**src/rtl/bus_sched_pkg.sv**
```systemverilog
// Shared types, constants and helpers for the round-robin bus scheduler.
package bus_sched_pkg;

  localparam int unsigned ID_W      = 8;
  localparam int unsigned PKT_MAX_W = 256;

  localparam logic [ID_W-1:0] BCAST_DEFAULT = 8'hFF;

  typedef enum logic [1:0] {
    IDLE,
    POP,
    SEND
  } state_e;

  // How the packet currently held by the scheduler is to be delivered.
  typedef enum logic [1:0] {
    K_UNI,
    K_BCAST,
    K_DROP
  } kind_e;

  // Destination ID sits in the top ID_W bits of a pkt_w-bit packet.
  function automatic logic [ID_W-1:0] dest_id(input logic [PKT_MAX_W-1:0] pkt,
                                              input int unsigned          pkt_w);
    return ID_W'(pkt >> (pkt_w - ID_W));
  endfunction

endpackage

```
**src/rtl/bus_rr_scheduler_if.sv**
```systemverilog
// Scheduler bus: source-FIFO heads, destination-FIFO strobes and status.
interface bus_rr_scheduler_if #(
  parameter int unsigned pckg_sz = 16,
  parameter int unsigned drvrs   = 4
);

  localparam int unsigned GRANT_W = $clog2(drvrs);

  logic [drvrs-1:0]              pndng;
  logic [drvrs-1:0][pckg_sz-1:0] D_pop;
  logic [drvrs-1:0]              full;
  logic [drvrs-1:0]              pop;
  logic [drvrs-1:0]              push;
  logic [drvrs-1:0][pckg_sz-1:0] D_push;
  logic [GRANT_W-1:0]            grant;
  logic                          busy;
  logic [7:0]                    err_cnt;

  modport master (
    output pndng, D_pop, full,
    input  pop, push, D_push, grant, busy, err_cnt
  );

  modport slave (
    input  pndng, D_pop, full,
    output pop, push, D_push, grant, busy, err_cnt
  );

endinterface

```
**src/rtl/rr_picker.sv**
```systemverilog
// Combinational round-robin search: first requester at or after ptr, wrapping modulo n.
module rr_picker #(
  parameter int unsigned n = 4,
  localparam int unsigned W = $clog2(n)
) (
  input  logic [n-1:0] req,
  input  logic [W-1:0] ptr,
  output logic [W-1:0] winner_c,
  output logic         valid_c
);

  int unsigned idx;

  always_comb begin
    winner_c = '0;
    valid_c  = 1'b0;
    idx      = 0;
    for (int unsigned i = 0; i < n; i++) begin
      idx = (32'(ptr) + i) % n;
      if (!valid_c && req[W'(idx)]) begin
        valid_c  = 1'b1;
        winner_c = W'(idx);
      end
    end
  end

endmodule

```
**src/rtl/bus_rr_scheduler.sv**
```systemverilog
// Round-robin scheduler moving one packet at a time from source FIFOs to destination FIFOs.
// Define BUS_BCAST_EN to deliver broadcast-addressed packets to every other driver.
module bus_rr_scheduler
  import bus_sched_pkg::*;
#(
  parameter int unsigned     pckg_sz   = 16,
  parameter int unsigned     drvrs     = 4,
  parameter logic [ID_W-1:0] broadcast = BCAST_DEFAULT
) (
  input logic               clk,
  input logic               reset,
  bus_rr_scheduler_if.slave bus
);

  localparam int unsigned      GW    = $clog2(drvrs);
  localparam logic [drvrs-1:0] LANE0 = {{(drvrs-1){1'b0}}, 1'b1};

  state_e             state, state_nxt;
  logic [GW-1:0]      grant_q, grant_nxt;
  logic [GW-1:0]      rr_ptr, rr_nxt;
  logic [GW-1:0]      winner_c;
  logic               valid_c;
  logic [drvrs-1:0]   pop_q, pop_nxt;
  logic [drvrs-1:0]   push_q, push_nxt;
  logic [pckg_sz-1:0] pkt_q, pkt_nxt;
  logic [pckg_sz-1:0] d_push_q, d_push_nxt;
  logic [7:0]         err_q, err_nxt;
  logic               busy_q, busy_nxt;

  logic [pckg_sz-1:0] cur_pkt_c;
  logic [ID_W-1:0]    dest_c;
  kind_e              kind_c;
  logic               ready_c;
  logic [drvrs-1:0]   push_vec_c;
`ifdef BUS_BCAST_EN
  logic [drvrs-1:0]   others_c;
`endif

  rr_picker #(.n(drvrs)) u_picker (
    .req      (bus.pndng),
    .ptr      (rr_ptr),
    .winner_c (winner_c),
    .valid_c  (valid_c)
  );

  // Classify the packet in flight: the FIFO head while popping, the latched copy afterwards.
  always_comb begin
    cur_pkt_c  = (state == POP) ? bus.D_pop[grant_q] : pkt_q;
    dest_c     = dest_id(PKT_MAX_W'(cur_pkt_c), pckg_sz);
    kind_c     = K_DROP;
    ready_c    = 1'b0;
    push_vec_c = '0;
`ifdef BUS_BCAST_EN
    others_c   = ~(LANE0 << grant_q);
`endif
    if (dest_c == broadcast) begin
`ifdef BUS_BCAST_EN
      kind_c     = K_BCAST;
      push_vec_c = others_c;
      ready_c    = ((bus.full & others_c) == '0);
`endif
    end else if (32'(dest_c) < drvrs && 32'(dest_c) != 32'(grant_q)) begin
      kind_c     = K_UNI;
      push_vec_c = LANE0 << dest_c[GW-1:0];
      ready_c    = !bus.full[dest_c[GW-1:0]];
    end
  end

  // Next-state and registered-output logic.
  always_comb begin
    state_nxt  = state;
    grant_nxt  = grant_q;
    rr_nxt     = rr_ptr;
    pop_nxt    = '0;
    push_nxt   = '0;
    pkt_nxt    = pkt_q;
    d_push_nxt = d_push_q;
    err_nxt    = err_q;
    case (state)
      IDLE: begin
        if (valid_c) begin
          grant_nxt = winner_c;
          pop_nxt   = LANE0 << winner_c;
          state_nxt = POP;
        end
      end
      POP: begin
        pkt_nxt    = cur_pkt_c;
        d_push_nxt = cur_pkt_c;
        state_nxt  = SEND;
        if (kind_c != K_DROP && ready_c) push_nxt = push_vec_c;
      end
      SEND: begin
        // Leave after the push cycle, or straight away for a dropped packet.
        if (push_q != '0 || kind_c == K_DROP) begin
          state_nxt = IDLE;
          rr_nxt    = (32'(grant_q) == drvrs - 1) ? '0 : GW'(grant_q + 1'b1);
          if (push_q == '0 && err_q != 8'hFF) err_nxt = err_q + 8'd1;
        end else if (ready_c) begin
          push_nxt = push_vec_c;
        end
      end
      default: state_nxt = IDLE;
    endcase
    busy_nxt = (state_nxt != IDLE);
  end

  always_ff @(posedge clk or posedge reset) begin
    if (reset) begin
      state    <= IDLE;
      grant_q  <= '0;
      rr_ptr   <= '0;
      pop_q    <= '0;
      push_q   <= '0;
      pkt_q    <= '0;
      d_push_q <= '0;
      err_q    <= '0;
      busy_q   <= 1'b0;
    end else begin
      state    <= state_nxt;
      grant_q  <= grant_nxt;
      rr_ptr   <= rr_nxt;
      pop_q    <= pop_nxt;
      push_q   <= push_nxt;
      pkt_q    <= pkt_nxt;
      d_push_q <= d_push_nxt;
      err_q    <= err_nxt;
      busy_q   <= busy_nxt;
    end
  end

  assign bus.pop     = pop_q;
  assign bus.push    = push_q;
  assign bus.D_push  = {drvrs{d_push_q}};
  assign bus.grant   = grant_q;
  assign bus.busy    = busy_q;
  assign bus.err_cnt = err_q;

endmodule

```
**src/flat_wrapper.sv**
```systemverilog
// flat-port wrapper written by rule: the top's interface ports become plain ports
module bus_rr_scheduler_flat import bus_sched_pkg::*;
#(
  parameter int unsigned     pckg_sz   = 16,
  parameter int unsigned     drvrs     = 4,
  parameter logic [ID_W-1:0] broadcast = BCAST_DEFAULT
)
  (clk, reset, bus_pndng, bus_D_pop, bus_full, bus_pop, bus_push, bus_D_push, bus_grant, bus_busy, bus_err_cnt);
  bus_rr_scheduler_if #(.pckg_sz(pckg_sz), .drvrs(drvrs)) bus_i ();
  input logic clk;
  input logic reset;
  input wire logic [$bits(bus_i.pndng)-1:0] bus_pndng;
  input wire logic [$bits(bus_i.D_pop)-1:0] bus_D_pop;
  input wire logic [$bits(bus_i.full)-1:0] bus_full;
  output wire logic [$bits(bus_i.pop)-1:0] bus_pop;
  output wire logic [$bits(bus_i.push)-1:0] bus_push;
  output wire logic [$bits(bus_i.D_push)-1:0] bus_D_push;
  output wire logic [$bits(bus_i.grant)-1:0] bus_grant;
  output wire logic [$bits(bus_i.busy)-1:0] bus_busy;
  output wire logic [$bits(bus_i.err_cnt)-1:0] bus_err_cnt;
  assign bus_i.pndng = bus_pndng;
  assign bus_i.D_pop = bus_D_pop;
  assign bus_i.full = bus_full;
  assign bus_pop = bus_i.pop;
  assign bus_push = bus_i.push;
  assign bus_D_push = bus_i.D_push;
  assign bus_grant = bus_i.grant;
  assign bus_busy = bus_i.busy;
  assign bus_err_cnt = bus_i.err_cnt;
  bus_rr_scheduler #(.pckg_sz(pckg_sz), .drvrs(drvrs), .broadcast(broadcast)) u_core (.clk(clk), .reset(reset), .bus(bus_i));
endmodule
```
**config.mk**
```make
export PLATFORM = asap7
export DESIGN_NAME = bus_rr_scheduler_flat
export DESIGN_NICKNAME = d
export VERILOG_FILES = /design/src/rtl/bus_sched_pkg.sv /design/src/rtl/bus_rr_scheduler_if.sv /design/src/rtl/rr_picker.sv /design/src/rtl/bus_rr_scheduler.sv /design/src/flat_wrapper.sv
export SDC_FILE = /design/constraint.sdc
export NUM_CORES = 1
export LEC_CHECK = 0
export ABC_AREA = 1
export BUFFER_PORTS_ARGS = -buffer_cell BUFx2_ASAP7_75t_R
export CAP_MARGIN = 20
export CORE_MARGIN = 1
export CORE_UTILIZATION = 30
export CORNER = WC
export DETAILED_ROUTE_END_ITERATION = 7
export RECOVER_POWER = 50
export SYNTH_ARGS = -nofsm -noshare
export SYNTH_HDL_FRONTEND = slang
export SYNTH_SLANG_ARGS = --single-unit
```
**constraint.sdc**
```tcl
# times in ps, capacitances in fF
create_clock -name clk -period 560 [get_ports clk]
set_input_delay 112 -clock clk [delete_from_list [all_inputs] [get_ports clk]]
set_output_delay 112 -clock clk [all_outputs]
set_load 1 [all_outputs]
```
==> out/qor.tcl, run 1 <==
set qor(status) {finished, violations left}
set qor(violations) {slew limit}
set qor(netlist.area_leader.share) 0.316
set qor(timing.final.hold_violations) 0
set qor(setup_skew_after_layout_ps) 6.84
set qor(cts.htree.levels) 2
set qor(cp_cell_sequence) {BUFx6f > INVx8 > OAI21x1 > NOR2x1 > OAI21x1 > BUFx2 > AND2x2 > AO21x1 > AOI21x1 > AND3x1}
set qor(crit_end_category) {register}
set qor(final_min_period_over_clock_period) 0.933
set qor(synth.largest_area_cell) {DFFASRHQNx1_ASAP7_75t_R}
set qor(insertedDiodeCount) 0
set qor(final_area_um2) 60.1
set qor(rsz_0062_raised_after_global_routing) {false}
set qor(floorplan.die_area_um2) 210
set qor(critical_path_arrival_ps) 576
set qor(wl_m3_um) 505
set qor(regToRegSetupSlack_ps) 37
set qor(syn2layout_area_growth_pct) 28.4
set qor(synthesis.area_per_instance_um2) 0.119
set qor(setup_ws_ps) 37.3
set qor(number_of_buffers_created_by_cts) 5
set qor(cts_tree) {done}
set qor(slowest_stage) {DFFASRHQNx1_ASAP7_75t_R}
set qor(m2_length_um) 395
set qor(path_buf_inv) 3
set qor(rr_worst_depth) 10
set qor(postLayoutCoreUtil) 0.399
set qor(combinationalPowerShare) 0.733
set qor(design.portCount) 157
set qor(grt_pass1_wl_um) 1750
set qor(placed_area_um2) 59.0
set qor(internal_power_uw) 312
set qor(min_path_type) {in2reg}
set qor(worst_slew_margin_rel) -0.415
set qor(rr_endpoint) {u_core.bus.push[2]}
set qor(final_period_minus_worst_setup_slack_ps) 523
set qor(critPathRequiredTime_ps) 614
set qor(clk_latency_ps) 83
set qor(grt_max_degree) 36
set qor(rows) 45
set qor(worst_hold_path.endpoint) {u_core.pkt_q[15]}
set qor(timing.hold.worst.start) {bus_D_pop[63]}
set qor(layout.filler_cells) 805
set qor(max_cap_violations) 0
set qor(most_area_consuming_cells_after_synthesis) {DFFASRHQNx1_ASAP7_75t_R, OAI21x1_ASAP7_75t_R, OA21x2_ASAP7_75t_R}
set qor(clock-sinks) 39
set qor(kind_of_start_point_of_the_critical_path) {register}
set qor(synth_cell_type_count) 29
set qor(tightest_slew_ps) 453
set qor(grt_use_total) 0.0640
set qor(critical-path-max-stage-delay_ps) 119
set qor(grt_pass1_vias) 3758
set qor(start_util) 0.310
set qor(multi_input_comb_area_um2) 24.1
set qor(maxSlewViolCount) 34
set qor(power_leakage_nw) 598
set qor(yosys_warnings) 1
set qor(drive_gt1_frac) 0.460
set qor(finalSetupViolCount) 0
set qor(detailed_route_wl_um) 1090
set qor(crit_family) {buffers and inverters}
set qor(wire_length_per_cell_um) 1.70
set qor(critical_path.reg2reg.startpoint) {u_core.bus.grant[1]}
set qor(switching_share) 0.465
set qor(setup-tns-final_ps) 0
set qor(final_nets) 625
set qor(detail_route.vias_per_cell) 5.81
set qor(clock-root-buffer) {BUFx4_ASAP7_75t_R}
set qor(ctsLongestPathBuffers) 2
set qor(drt_pre_antenna_iters) 2
set qor(coreArea_um2) 151
set qor(die_height_um) 14.5
set qor(overflow) 0
set qor(layout.area.seq_um2) 14.8
set qor(portBuffers) 156
set qor(synth_seq_cells) 39
set qor(dr_wl_m4_um) 108
set qor(final_routed_drc_violation_total) 0
set qor(die_x_um) 14.5
set qor(ant_nets) 0
set qor(place_ws_ps) 6.47
set qor(finalHoldWorstSlack_ps) 85.0
set qor(power_density_nw_per_um2) 9720
set qor(dpl_hpwl_um) 911
set qor(pwr-share-seq) 0.194
set qor(power_switching_uw) 272
set qor(crit_top_cell) {OAI21x1_ASAP7_75t_R}
set qor(gpl.final_weighted_congestion) 0.546
set qor(cts.repair.resized) 0
set qor(clock.fmax_mhz) 1910
set qor(cts_hold_repair.buffers) 0
set qor(min_path_cells) 5
set qor(crit_type) {reg2reg}
set qor(clock_power_share) 0.073
set qor(peakVddDrop_mv) 2.45
set qor(worstPathMaxFanout) 19
set qor(route.vias.total) 3727
set qor(drt_iter0_drc) 47
set qor(synthesis.area_um2) 46.8
set qor(yosysSeqAreaShare) 0.316
set qor(synthesis.instances) 394
set qor(cts.clk_slew.worst_paths_ps) 39
## state kept, by name, summed over array words and instances, names as in the netlist
register	count
u_core.bus.push	4
u_core.pkt_q	16
u_core.state	2
u_core.bus.pop	4
u_core.bus.err_cnt	8
u_core.bus.grant	2
u_core.bus.busy	1
u_core.rr_ptr	2
## synthesized netlist by cell type
cell type                count
OA211x2_ASAP7_75t_R          2
XOR2x1_ASAP7_75t_R           1
NAND2x1_ASAP7_75t_R         26
INVx6_ASAP7_75t_R            1
XOR2x2_ASAP7_75t_R          10
INVx8_ASAP7_75t_R            1
NOR3x1_ASAP7_75t_R           4
AND4x1_ASAP7_75t_R           1
NOR2x2_ASAP7_75t_R           1
NOR2x1_ASAP7_75t_R          45
OAI21x1_ASAP7_75t_R         40
NAND3x1_ASAP7_75t_R         11
INVx1_ASAP7_75t_R           59
OR3x1_ASAP7_75t_R            1
AND3x1_ASAP7_75t_R           2
TIEHIx1_ASAP7_75t_R          1
BUFx3_ASAP7_75t_R            2
BUFx6f_ASAP7_75t_R           2
BUFx10_ASAP7_75t_R           1
NAND2x2_ASAP7_75t_R          1
AO21x1_ASAP7_75t_R          22
AND2x2_ASAP7_75t_R           9
AO31x2_ASAP7_75t_R           1
AOI21x1_ASAP7_75t_R          8
DFFASRHQNx1_ASAP7_75t_R     39
INVx2_ASAP7_75t_R            4
INVx3_ASAP7_75t_R            1
BUFx2_ASAP7_75t_R           56
OA21x2_ASAP7_75t_R          42
## cells in the final DEF, fill, tap and decap left out, types with 2 or more instances in the layout
master / synthesis / routed
TIEHIx1_ASAP7_75t_R: 1 / 39
NOR3x1_ASAP7_75t_R: 4 / 4
BUFx4_ASAP7_75t_R: 0 / 5
INVx2_ASAP7_75t_R: 4 / 4
AOI21x1_ASAP7_75t_R: 8 / 8
INVx3_ASAP7_75t_R: 1 / 2
BUFx2_ASAP7_75t_R: 56 / 167
AND3x1_ASAP7_75t_R: 2 / 2
OA21x2_ASAP7_75t_R: 42 / 42
AO21x1_ASAP7_75t_R: 22 / 22
OA211x2_ASAP7_75t_R: 2 / 2
XOR2x2_ASAP7_75t_R: 10 / 10
INVx1_ASAP7_75t_R: 59 / 59
NAND3x1_ASAP7_75t_R: 11 / 11
AND2x2_ASAP7_75t_R: 9 / 9
BUFx6f_ASAP7_75t_R: 2 / 3
BUFx3_ASAP7_75t_R: 2 / 3
NOR2x1_ASAP7_75t_R: 45 / 45
NAND2x1_ASAP7_75t_R: 26 / 26
OAI21x1_ASAP7_75t_R: 40 / 40
DFFASRHQNx1_ASAP7_75t_R: 39 / 39
## cell type report
class | count | area share
multi-input cells | 227 | 0.401
flip-flops and latches | 39 | 0.246
repair buffers | 173 | 0.214
inverters | 66 | 0.0524
well taps | 90 | 0.0436
tie cells | 39 | 0.0284
clock buffers | 6 | 0.0119
clock inverters | 2 | 0.00291
## how the worst max path moves through the flow
| stage | startpoint | endpoint | slack, ps | cells after the start |
|---|---|---|---|---|
| 6_report | u_core.bus.grant[1] | u_core.bus.push[2] | 37 | 10 |
| 5_1_grt | u_core.state[0] | u_core.bus.push[3] | 11 | 9 |
| 4_1_cts | u_core.bus.grant[1] | u_core.bus.push[2] | 33 | 10 |
| 3_5_place_dp | u_core.bus.grant[0] | u_core.bus.push[2] | 6 | 9 |
| 3_3_place_gp | u_core.bus.grant[0] | u_core.bus.push[2] | 20 | 9 |
| 2_1_floorplan | u_core.state[0] | u_core.bus.busy | 56 | 9 |
## through the flow
stage | power, mW | instances
2_1_floorplan | 0.475 | 432
3_3_place_gp | 0.541 | 631
3_5_place_dp | 0.545 | 631
4_1_cts | 0.591 | 642
5_1_grt | 0.616 | 642
6_report | 0.584 | 642
## power groups by stage
| stage | registers [mW] | logic (mW) | clock network [mW] |
|---|---|---|---|
| after floorplan | 0.112 | 0.363 | 0 |
| after global placement | 0.118 | 0.424 | 0 |
| after detailed placement | 0.118 | 0.427 | 0 |
| after CTS | 0.114 | 0.433 | 0.0437 |
| after global routing | 0.115 | 0.455 | 0.0461 |
| final | 0.114 | 0.428 | 0.0427 |
## logic make-up (layout without fill, tap and decap cells)
family	after synthesis	in the layout	share of synthesized area
buf+inv	127	247	0.169
compound gates	115	115	0.262
simple gates	101	101	0.215
flops	39	39	0.316
xor+xnor	11	11	0.0380
other cells	1	39	0.000934
## layer usage
| metal | track usage | share of wire | up-vias |
|---|---|---|---|
| M7 | 0 | 0 | - |
| M3 | 0.125 | 0.46 | 245 |
| M5 | 0.0305 | 0.078 | 0 |
| M4 | 0.0247 | 0.099 | 89 |
| M6 | 0 | 0 | 0 |
| M1 | - | - | 1465 |
| M2 | 0.133 | 0.36 | 1928 |
## timing repair
action,in CTS,in global routing
setup endpoints to repair,1,0
endpoints found under the hold margin,0,0
setup buffers,3,0
## tightest hold or removal path, stage by stage
cell                 delay, ps
BUFx2_ASAP7_75t_R           24
OAI21x1_ASAP7_75t_R         17
NOR2x1_ASAP7_75t_R          14
OAI21x1_ASAP7_75t_R         20
INVx1_ASAP7_75t_R           10
(Power assumes the default switching activity.)
==> run 2, diff against run 1 <==
==> constraint.sdc (replaced) <==
# times in ps, capacitances in fF
create_clock -name clk -period 460 [get_ports clk]
set_input_delay 92 -clock clk [delete_from_list [all_inputs] [get_ports clk]]
set_output_delay 92 -clock clk [all_outputs]
set_load 1 [all_outputs]
==> out/qor.tcl, run 2 (same netlist as run 1, synthesis figures left out) <==
set qor(status) {finished, violations left} ;# unchanged
set qor(violations) {setup timing} ;# was slew limit
set qor(final_nets) 658 ;# was 625
set qor(timing.final.hold_violations) 0 ;# unchanged
set qor(drt_iter0_drc) 47 ;# unchanged
set qor(critPathRequiredTime_ps) 517 ;# was 614 ps
set qor(setup_ws_ps) -24.1 ;# was 37.3 ps
set qor(crit_end_category) {register} ;# unchanged
set qor(insertedDiodeCount) 0 ;# unchanged
set qor(worst_slew_margin_rel) 0.146 ;# was -0.415
set qor(setup.worst_path.start) {u_core.bus.grant[0]} ;# was u_core.bus.grant[1]
set qor(power_leakage_nw) 660 ;# was 598 nW
set qor(die_x_um) 14.5 ;# unchanged
set qor(worstPathMaxFanout) 13 ;# was 19
set qor(largest_reg_flops) 16 ;# unchanged
set qor(min_path_cells) 5 ;# unchanged
set qor(grt_max_degree) 21 ;# was 36
set qor(power_density_nw_per_um2) 12100 ;# was 9720 nW/um^2
set qor(min_path_type) {in2reg} ;# unchanged
set qor(final_period_minus_worst_setup_slack_ps) 484 ;# was 523 ps
set qor(finalHoldWorstSlack_ps) 63.3 ;# was 85.0 ps
set qor(drt_pre_antenna_iters) 3 ;# was 2
set qor(crit_top_cell) {OAI21x1_ASAP7_75t_R} ;# unchanged
set qor(grt_pass1_wl_um) 1770 ;# was 1750 um
set qor(die_height_um) 14.5 ;# unchanged
set qor(detailed_route_wl_um) 1140 ;# was 1090 um
set qor(wire_length_per_cell_um) 1.69 ;# was 1.70 um
set qor(cts_tree) {done} ;# unchanged
set qor(kind_of_start_point_of_the_critical_path) {register} ;# unchanged
set qor(finalSetupViolCount) 16 ;# was 0
set qor(clock.fmax_mhz) 2070 ;# was 1910 MHz
set qor(maxSlewViolCount) 0 ;# was 34
set qor(portBuffers) 156 ;# unchanged
set qor(floorplan.die_area_um2) 210 ;# unchanged
set qor(final_min_period_over_clock_period) 1.05 ;# was 0.933
set qor(number_of_buffers_created_by_cts) 5 ;# unchanged
set qor(rr_worst_depth) 9 ;# was 10
set qor(start_util) 0.310 ;# unchanged
set qor(critical_path_arrival_ps) 541 ;# was 576 ps
set qor(critical_path.reg2reg.startpoint) {u_core.bus.grant[0]} ;# was u_core.bus.grant[1]
set qor(slowest_stage) {DFFASRHQNx1_ASAP7_75t_R} ;# unchanged
set qor(critical-path-max-stage-delay_ps) 110 ;# was 119 ps
set qor(overflow) 0 ;# unchanged
set qor(clock-root-buffer) {BUFx4_ASAP7_75t_R} ;# unchanged
set qor(clk_latency_ps) 84 ;# was 83 ps
set qor(detail_route.vias_per_cell) 5.64 ;# was 5.81
set qor(peakVddDrop_mv) 2.88 ;# was 2.45 mV
set qor(grt_pass1_vias) 3892 ;# was 3758
set qor(rsz_0062_raised_after_global_routing) {true} ;# was false
set qor(ctsLongestPathBuffers) 2 ;# unchanged
set qor(cts.clk_slew.worst_paths_ps) 39 ;# about the same
set qor(final_routed_drc_violation_total) 0 ;# unchanged
set qor(crit_type) {reg2reg} ;# unchanged
set qor(route.vias.total) 3808 ;# was 3727
set qor(clock-sinks) 39 ;# unchanged
set qor(drive_gt1_frac) 0.497 ;# was 0.460
set qor(max_cap_violations) 0 ;# unchanged
set qor(setup_skew_after_layout_ps) 6.51 ;# was 6.84 ps
set qor(timing.hold.worst.start) {bus_D_pop[63]} ;# unchanged
set qor(gpl.final_weighted_congestion) 0.556 ;# was 0.546
set qor(cts.htree.levels) 2 ;# unchanged
set qor(cp_cell_sequence) {BUFx4f > OAI21x1 > OAI21x1 > OAI21x1 > XOR2x1 > NAND2x2 > NAND2x2 > OAI21x1 > XOR2x2} ;# was BUFx6f > INVx8 > OAI21x1 > NOR2x1 > OAI21x1 > BUFx2 > AND2x2 > AO21x1 > AOI21x1 > AND3x1
set qor(layout.filler_cells) 817 ;# was 805
set qor(ant_nets) 0 ;# unchanged
set qor(syn2layout_area_growth_pct) 35.1 ;# was 28.4%
set qor(dpl_hpwl_um) 943 ;# was 911 um
set qor(instances_no_fill) 675 ;# was 642
set qor(grt_use_total) 0.0662 ;# was 0.0640
set qor(dpl.cell_count) 657 ;# was 631
set qor(multi_input_comb_area_um2) 24.2 ;# was 24.1 um^2
set qor(placed_area_um2) 61.3 ;# was 59.0 um^2
set qor(coreArea_um2) 151 ;# unchanged
set qor(layout.area.seq_um2) 14.8 ;# unchanged
set qor(tightest_slew_ps) 273 ;# was 453 ps
set qor(rows) 45 ;# unchanged
set qor(final_common_cell) {BUFx2_ASAP7_75t_R} ;# unchanged
set qor(most-common-layout-cells) {BUFx2_ASAP7_75t_R, INVx1_ASAP7_75t_R, NOR2x1_ASAP7_75t_R} ;# unchanged
set qor(design.portCount) 157 ;# unchanged
set qor(final_area_um2) 63.3 ;# was 60.1 um^2
set qor(top_register) {u_core.pkt_q} ;# unchanged
[run 2: changes by cell type in the layout (fill, tap and decap cells not counted), moves of 2 or more]
cell,before,now
NAND2x2_ASAP7_75t_R,1,3
BUFx2_ASAP7_75t_R,167,190
NAND2x1_ASAP7_75t_R,26,24
BUFx6f_ASAP7_75t_R,3,9
[run 2: routing by layer]
layer | GRT usage | wire length, um | part of all wire | up-vias
M7 | 0 | 0 | 0 | -
M6 | 0 | 0 | 0 | 0
M5 | 0.0326 | 83 | 0.073 | 2
M4 | 0.0268 | 105 | 0.092 | 89
M3 | 0.134 | 542 | 0.47 | 219
M2 | 0.130 | 413 | 0.36 | 1968
M1 | - | - | - | 1530
[run 2: worst max-delay path: cells and delay by family, from the launching register on]
family                 cells  cell delay [ps]
AO/OA/AOI/OAI              4              121
AND/OR/NAND/NOR            2               56
XOR/XNOR                   2              104
buffers and inverters      1               56
flip-flops                 1              110
[run 2: final timing paths]
| check | to | slack, ps |
|---|---|---|
| max in group asynchronous | u_core.pkt_q[9] | 199 |
| hold / removal | u_core.pkt_q[15] | 63 |
| setup reg to reg | u_core.bus.err_cnt[0] | -24 |
| min in group asynchronous | u_core.bus.pop[3] | 74 |
| setup / recovery | u_core.bus.err_cnt[0] | -24 |
| hold reg to reg | u_core.bus.err_cnt[5] | 102 |
[run 2: power by group]
group	switching [mW]	leakage, nW	internal (mW)
clock	0.0288	11.8	0.0177
sequential	0.0154	90.5	0.120
combinational	0.305	557	0.280
total	0.349	660	0.418
[run 2: cell type report]
cell class / count / share of cell area
clock buffers: 5 / 0.00806
clock inverters: 3 / 0.00368
inverters: 66 / 0.0504
multi-input cells: 227 / 0.383
flip-flops and latches: 39 / 0.234
well taps: 90 / 0.0415
tie cells: 39 / 0.0269
repair buffers: 205 / 0.251
repair inverters: 1 / 0.00184
[run 2: metrics by stage]
| step | setup WS [ps] | utilization | power (mW) | setup TNS (ps) |
|---|---|---|---|---|
| 6_report | -24.1 | 0.420 | 0.767 | -203 |
| 5_1_grt | -43.0 | 0.420 | 0.807 | -535 |
| 4_1_cts | -22.1 | 0.418 | 0.769 | -192 |
| 3_5_place_dp | -25.2 | 0.406 | 0.699 | -226 |
| 3_3_place_gp | -12.6 | 0.406 | 0.695 | -72.3 |
| 2_1_floorplan | -37.0 | - | 0.581 | -413 |
[run 2: timing repair]
| item | in CTS | in global routing |
|---|---|---|
| setup buffers | 7 | 2 |
| resized for setup | 6 | 5 |
| hold buffers | 0 | 0 |
| endpoints found under the setup margin | 17 | 22 |
| cloned | 1 | 0 |
| pin swaps | 10 | 10 |
==> run 3, diff against run 2 <==
--- a/config.mk
+++ b/config.mk
@@ -7,12 +7,10 @@
 export LEC_CHECK = 0
 export ABC_AREA = 1
 export BUFFER_PORTS_ARGS = -buffer_cell BUFx2_ASAP7_75t_R
-export CAP_MARGIN = 20
 export CORE_MARGIN = 1
 export CORE_UTILIZATION = 30
 export CORNER = WC
 export DETAILED_ROUTE_END_ITERATION = 7
-export RECOVER_POWER = 50
 export SYNTH_ARGS = -nofsm -noshare
 export SYNTH_HDL_FRONTEND = slang
 export SYNTH_SLANG_ARGS = --single-unit
==> constraint.sdc (replaced) <==
# times in ps, capacitances in fF
create_clock -name clk -period 390 [get_ports clk]
set_input_delay 78 -clock clk [delete_from_list [all_inputs] [get_ports clk]]
set_output_delay 78 -clock clk [all_outputs]
set_load 1 [all_outputs]
==> out/qor.tcl, run 3 (same netlist as run 1, synthesis figures left out) <==
set qor(status) {finished, violations left} ;# unchanged
set qor(violations) {setup timing} ;# unchanged
set qor(crit_end_category) {register} ;# unchanged
set qor(timing.final.hold_violations) 0 ;# unchanged
set qor(cts_hold_repair.buffers) 0 ;# unchanged
set qor(final_min_period_over_clock_period) 1.24 ;# was 1.05
set qor(overflow) 0 ;# unchanged
set qor(coreArea_um2) 151 ;# unchanged
set qor(grt_pass1_vias) 3921 ;# was 3892
set qor(regToRegSetupSlack_ps) -92 ;# was -24 ps
set qor(drt_pre_antenna_iters) 3 ;# unchanged
set qor(die_height_um) 14.5 ;# unchanged
set qor(layout.filler_cells) 791 ;# was 817
set qor(gpl.final_weighted_congestion) 0.547 ;# was 0.556
set qor(critical_path_arrival_ps) 537 ;# was 541 ps
set qor(start_util) 0.310 ;# unchanged
set qor(min_path_type) {in2async} ;# was in2reg
set qor(dpl.cell_count) 682 ;# was 657
set qor(instances_no_fill) 718 ;# was 675
set qor(critPathRequiredTime_ps) 444 ;# was 517 ps
set qor(wl_m3_um) 551 ;# was 542 um
set qor(clock.fmax_mhz) 2070 ;# about the same
set qor(final_common_cell) {BUFx2_ASAP7_75t_R} ;# unchanged
set qor(grt_use_total) 0.0670 ;# was 0.0662
set qor(crit_type) {reg2reg} ;# unchanged
set qor(final_nets) 701 ;# was 658
set qor(worstPathMaxFanout) 5 ;# was 13
set qor(dpl_hpwl_um) 964 ;# was 943 um
set qor(final_area_um2) 67.8 ;# was 63.3 um^2
set qor(finalSetupViolCount) 27 ;# was 16
set qor(maxSlewViolCount) 0 ;# unchanged
set qor(insertedDiodeCount) 0 ;# unchanged
set qor(postLayoutCoreUtil) 0.449 ;# was 0.420
set qor(rr_endpoint) {u_core.bus.push[2]} ;# was u_core.bus.err_cnt[0]
set qor(m2_length_um) 440 ;# was 413 um
set qor(die_x_um) 14.5 ;# unchanged
set qor(largest_reg_flops) 16 ;# unchanged
set qor(floorplan.die_area_um2) 210 ;# unchanged
set qor(route.vias.total) 3974 ;# was 3808
set qor(cts_tree) {done} ;# unchanged
set qor(most-common-layout-cells) {BUFx2_ASAP7_75t_R, INVx1_ASAP7_75t_R, NOR2x1_ASAP7_75t_R} ;# unchanged
set qor(max_cap_violations) 0 ;# unchanged
set qor(design.portCount) 157 ;# unchanged
set qor(rsz_0062_raised_after_global_routing) {true} ;# unchanged
set qor(clock-root-buffer) {BUFx4_ASAP7_75t_R} ;# unchanged
set qor(rr_worst_depth) 10 ;# was 9
set qor(critical_path.reg2reg.startpoint) {u_core.bus.grant[1]} ;# was u_core.bus.grant[0]
set qor(peakVddDrop_mv) 3.07 ;# was 2.88 mV
set qor(rows) 45 ;# unchanged
set qor(cts.htree.levels) 2 ;# unchanged
set qor(clk_latency_ps) 83 ;# was 84 ps
set qor(dr_wl_m4_um) 119 ;# was 105 um
set qor(grt_pass1_wl_um) 1830 ;# was 1770 um
set qor(wire_length_per_cell_um) 1.66 ;# was 1.69 um
set qor(grt_max_degree) 22 ;# was 21
set qor(final_routed_drc_violation_total) 0 ;# unchanged
set qor(power_leakage_nw) 739 ;# was 660 nW
set qor(placed_area_um2) 63.2 ;# was 61.3 um^2
set qor(setup_ws_ps) -92.3 ;# was -24.1 ps
set qor(kind_of_start_point_of_the_critical_path) {register} ;# unchanged
set qor(cts.clk_slew.worst_paths_ps) 39 ;# about the same
set qor(power_density_nw_per_um2) 14700 ;# was 12100 nW/um^2
set qor(ctsLongestPathBuffers) 2 ;# unchanged
set qor(tightest_slew_ps) 133 ;# was 273 ps
set qor(portBuffers) 156 ;# unchanged
set qor(detailed_route_wl_um) 1190 ;# was 1140 um
set qor(drive_gt1_frac) 0.545 ;# was 0.497
set qor(final_period_minus_worst_setup_slack_ps) 482 ;# was 484 ps
set qor(ant_nets) 0 ;# unchanged
set qor(syn2layout_area_growth_pct) 44.7 ;# was 35.1%
set qor(detail_route.vias_per_cell) 5.53 ;# was 5.64
set qor(drt_iter0_drc) 18 ;# was 47
set qor(number_of_buffers_created_by_cts) 5 ;# unchanged
set qor(worst_slew_margin_rel) 0.585 ;# was 0.146
set qor(setup_skew_after_layout_ps) 6.28 ;# was 6.51 ps
set qor(top_register) {u_core.pkt_q} ;# unchanged
set qor(clock-sinks) 39 ;# unchanged
==> run 3: changes by cell type in the layout (fill, tap and decap cells not counted), sizes merged <==
cell	before	now
BUF	210	254
INV	70	69
==> run 3: worst max-delay path, stage by stage (launching register included) <==
cell and delay, ps:
DFFASRHQNx1_ASAP7_75t_R 110, BUFx6f_ASAP7_75t_R 47, INVx5_ASAP7_75t_R 22, OAI21x1_ASAP7_75t_R 21
NOR2x1_ASAP7_75t_R 19, OAI21x1_ASAP7_75t_R 26, BUFx3_ASAP7_75t_R 37, AND2x2_ASAP7_75t_R 29
AO21x1_ASAP7_75t_R 35, AOI21x1_ASAP7_75t_R 51, AND3x1_ASAP7_75t_R 54
==> run 3: per-layer routing <==
metal  global-route usage  part of all wire  vias to the layer above
M1                      -                 -                     1615
M2                  0.145              0.37                     2038
M3                  0.132              0.46                      232
M4                 0.0241              0.10                       89
M5                 0.0263             0.066                        0
M6                      0                 0                        0
M7                      0                 0                        -
==> run 3: how the worst max path moves through the flow <==
stage,from,endpoint,depth (start not counted)
after floorplan,u_core.state[0],u_core.bus.err_cnt[0],8
after global placement,u_core.bus.grant[0],u_core.bus.busy,10
after detailed placement,u_core.bus.grant[0],u_core.bus.busy,10
after CTS,u_core.bus.grant[1],u_core.bus.err_cnt[0],9
after global routing,u_core.bus.grant[1],u_core.bus.push[2],10
final,u_core.bus.grant[1],u_core.bus.push[2],10
==> run 3: final cells by class <==
type,instances,area [um^2],share of cell area
tie,39,1.71,0.0252
inverter,66,3.32,0.0491
multi-input combinational,227,24.6,0.362
timing repair buffer,247,19.6,0.289
clock buffer,7,0.889,0.0131
clock inverter,1,0.0729,0.00108
sequential,39,14.8,0.218
tap,90,2.62,0.0387
timing repair inverter,2,0.248,0.00366
==> run 3: through the flow <==
step                      hold WS [ps]  power, mW  TNS [ps]  worst slack (ps)
final                             20.5      0.996     -1618             -92.3
after global routing              20.0       1.04     -2070              -106
after CTS                         19.7      0.969     -1710             -90.4
after detailed placement           104      0.864     -2019              -114
after global placement             103      0.857     -1830              -104
after floorplan                    104      0.692     -1759              -107
==> run 3: what timing repair did <==
action,CTS,global route
setup endpoints to repair,34,28
gates cloned,1,2
pin swaps,25,17
setup buffers,17,10
resized for setup,21,15
==> run 3: power by group <==
part           total, mW  internal (mW)  leakage, nW  switching [mW]
clock             0.0658         0.0341         16.9          0.0317
combinational      0.770          0.384          632           0.385
sequential         0.160          0.142         90.5          0.0174
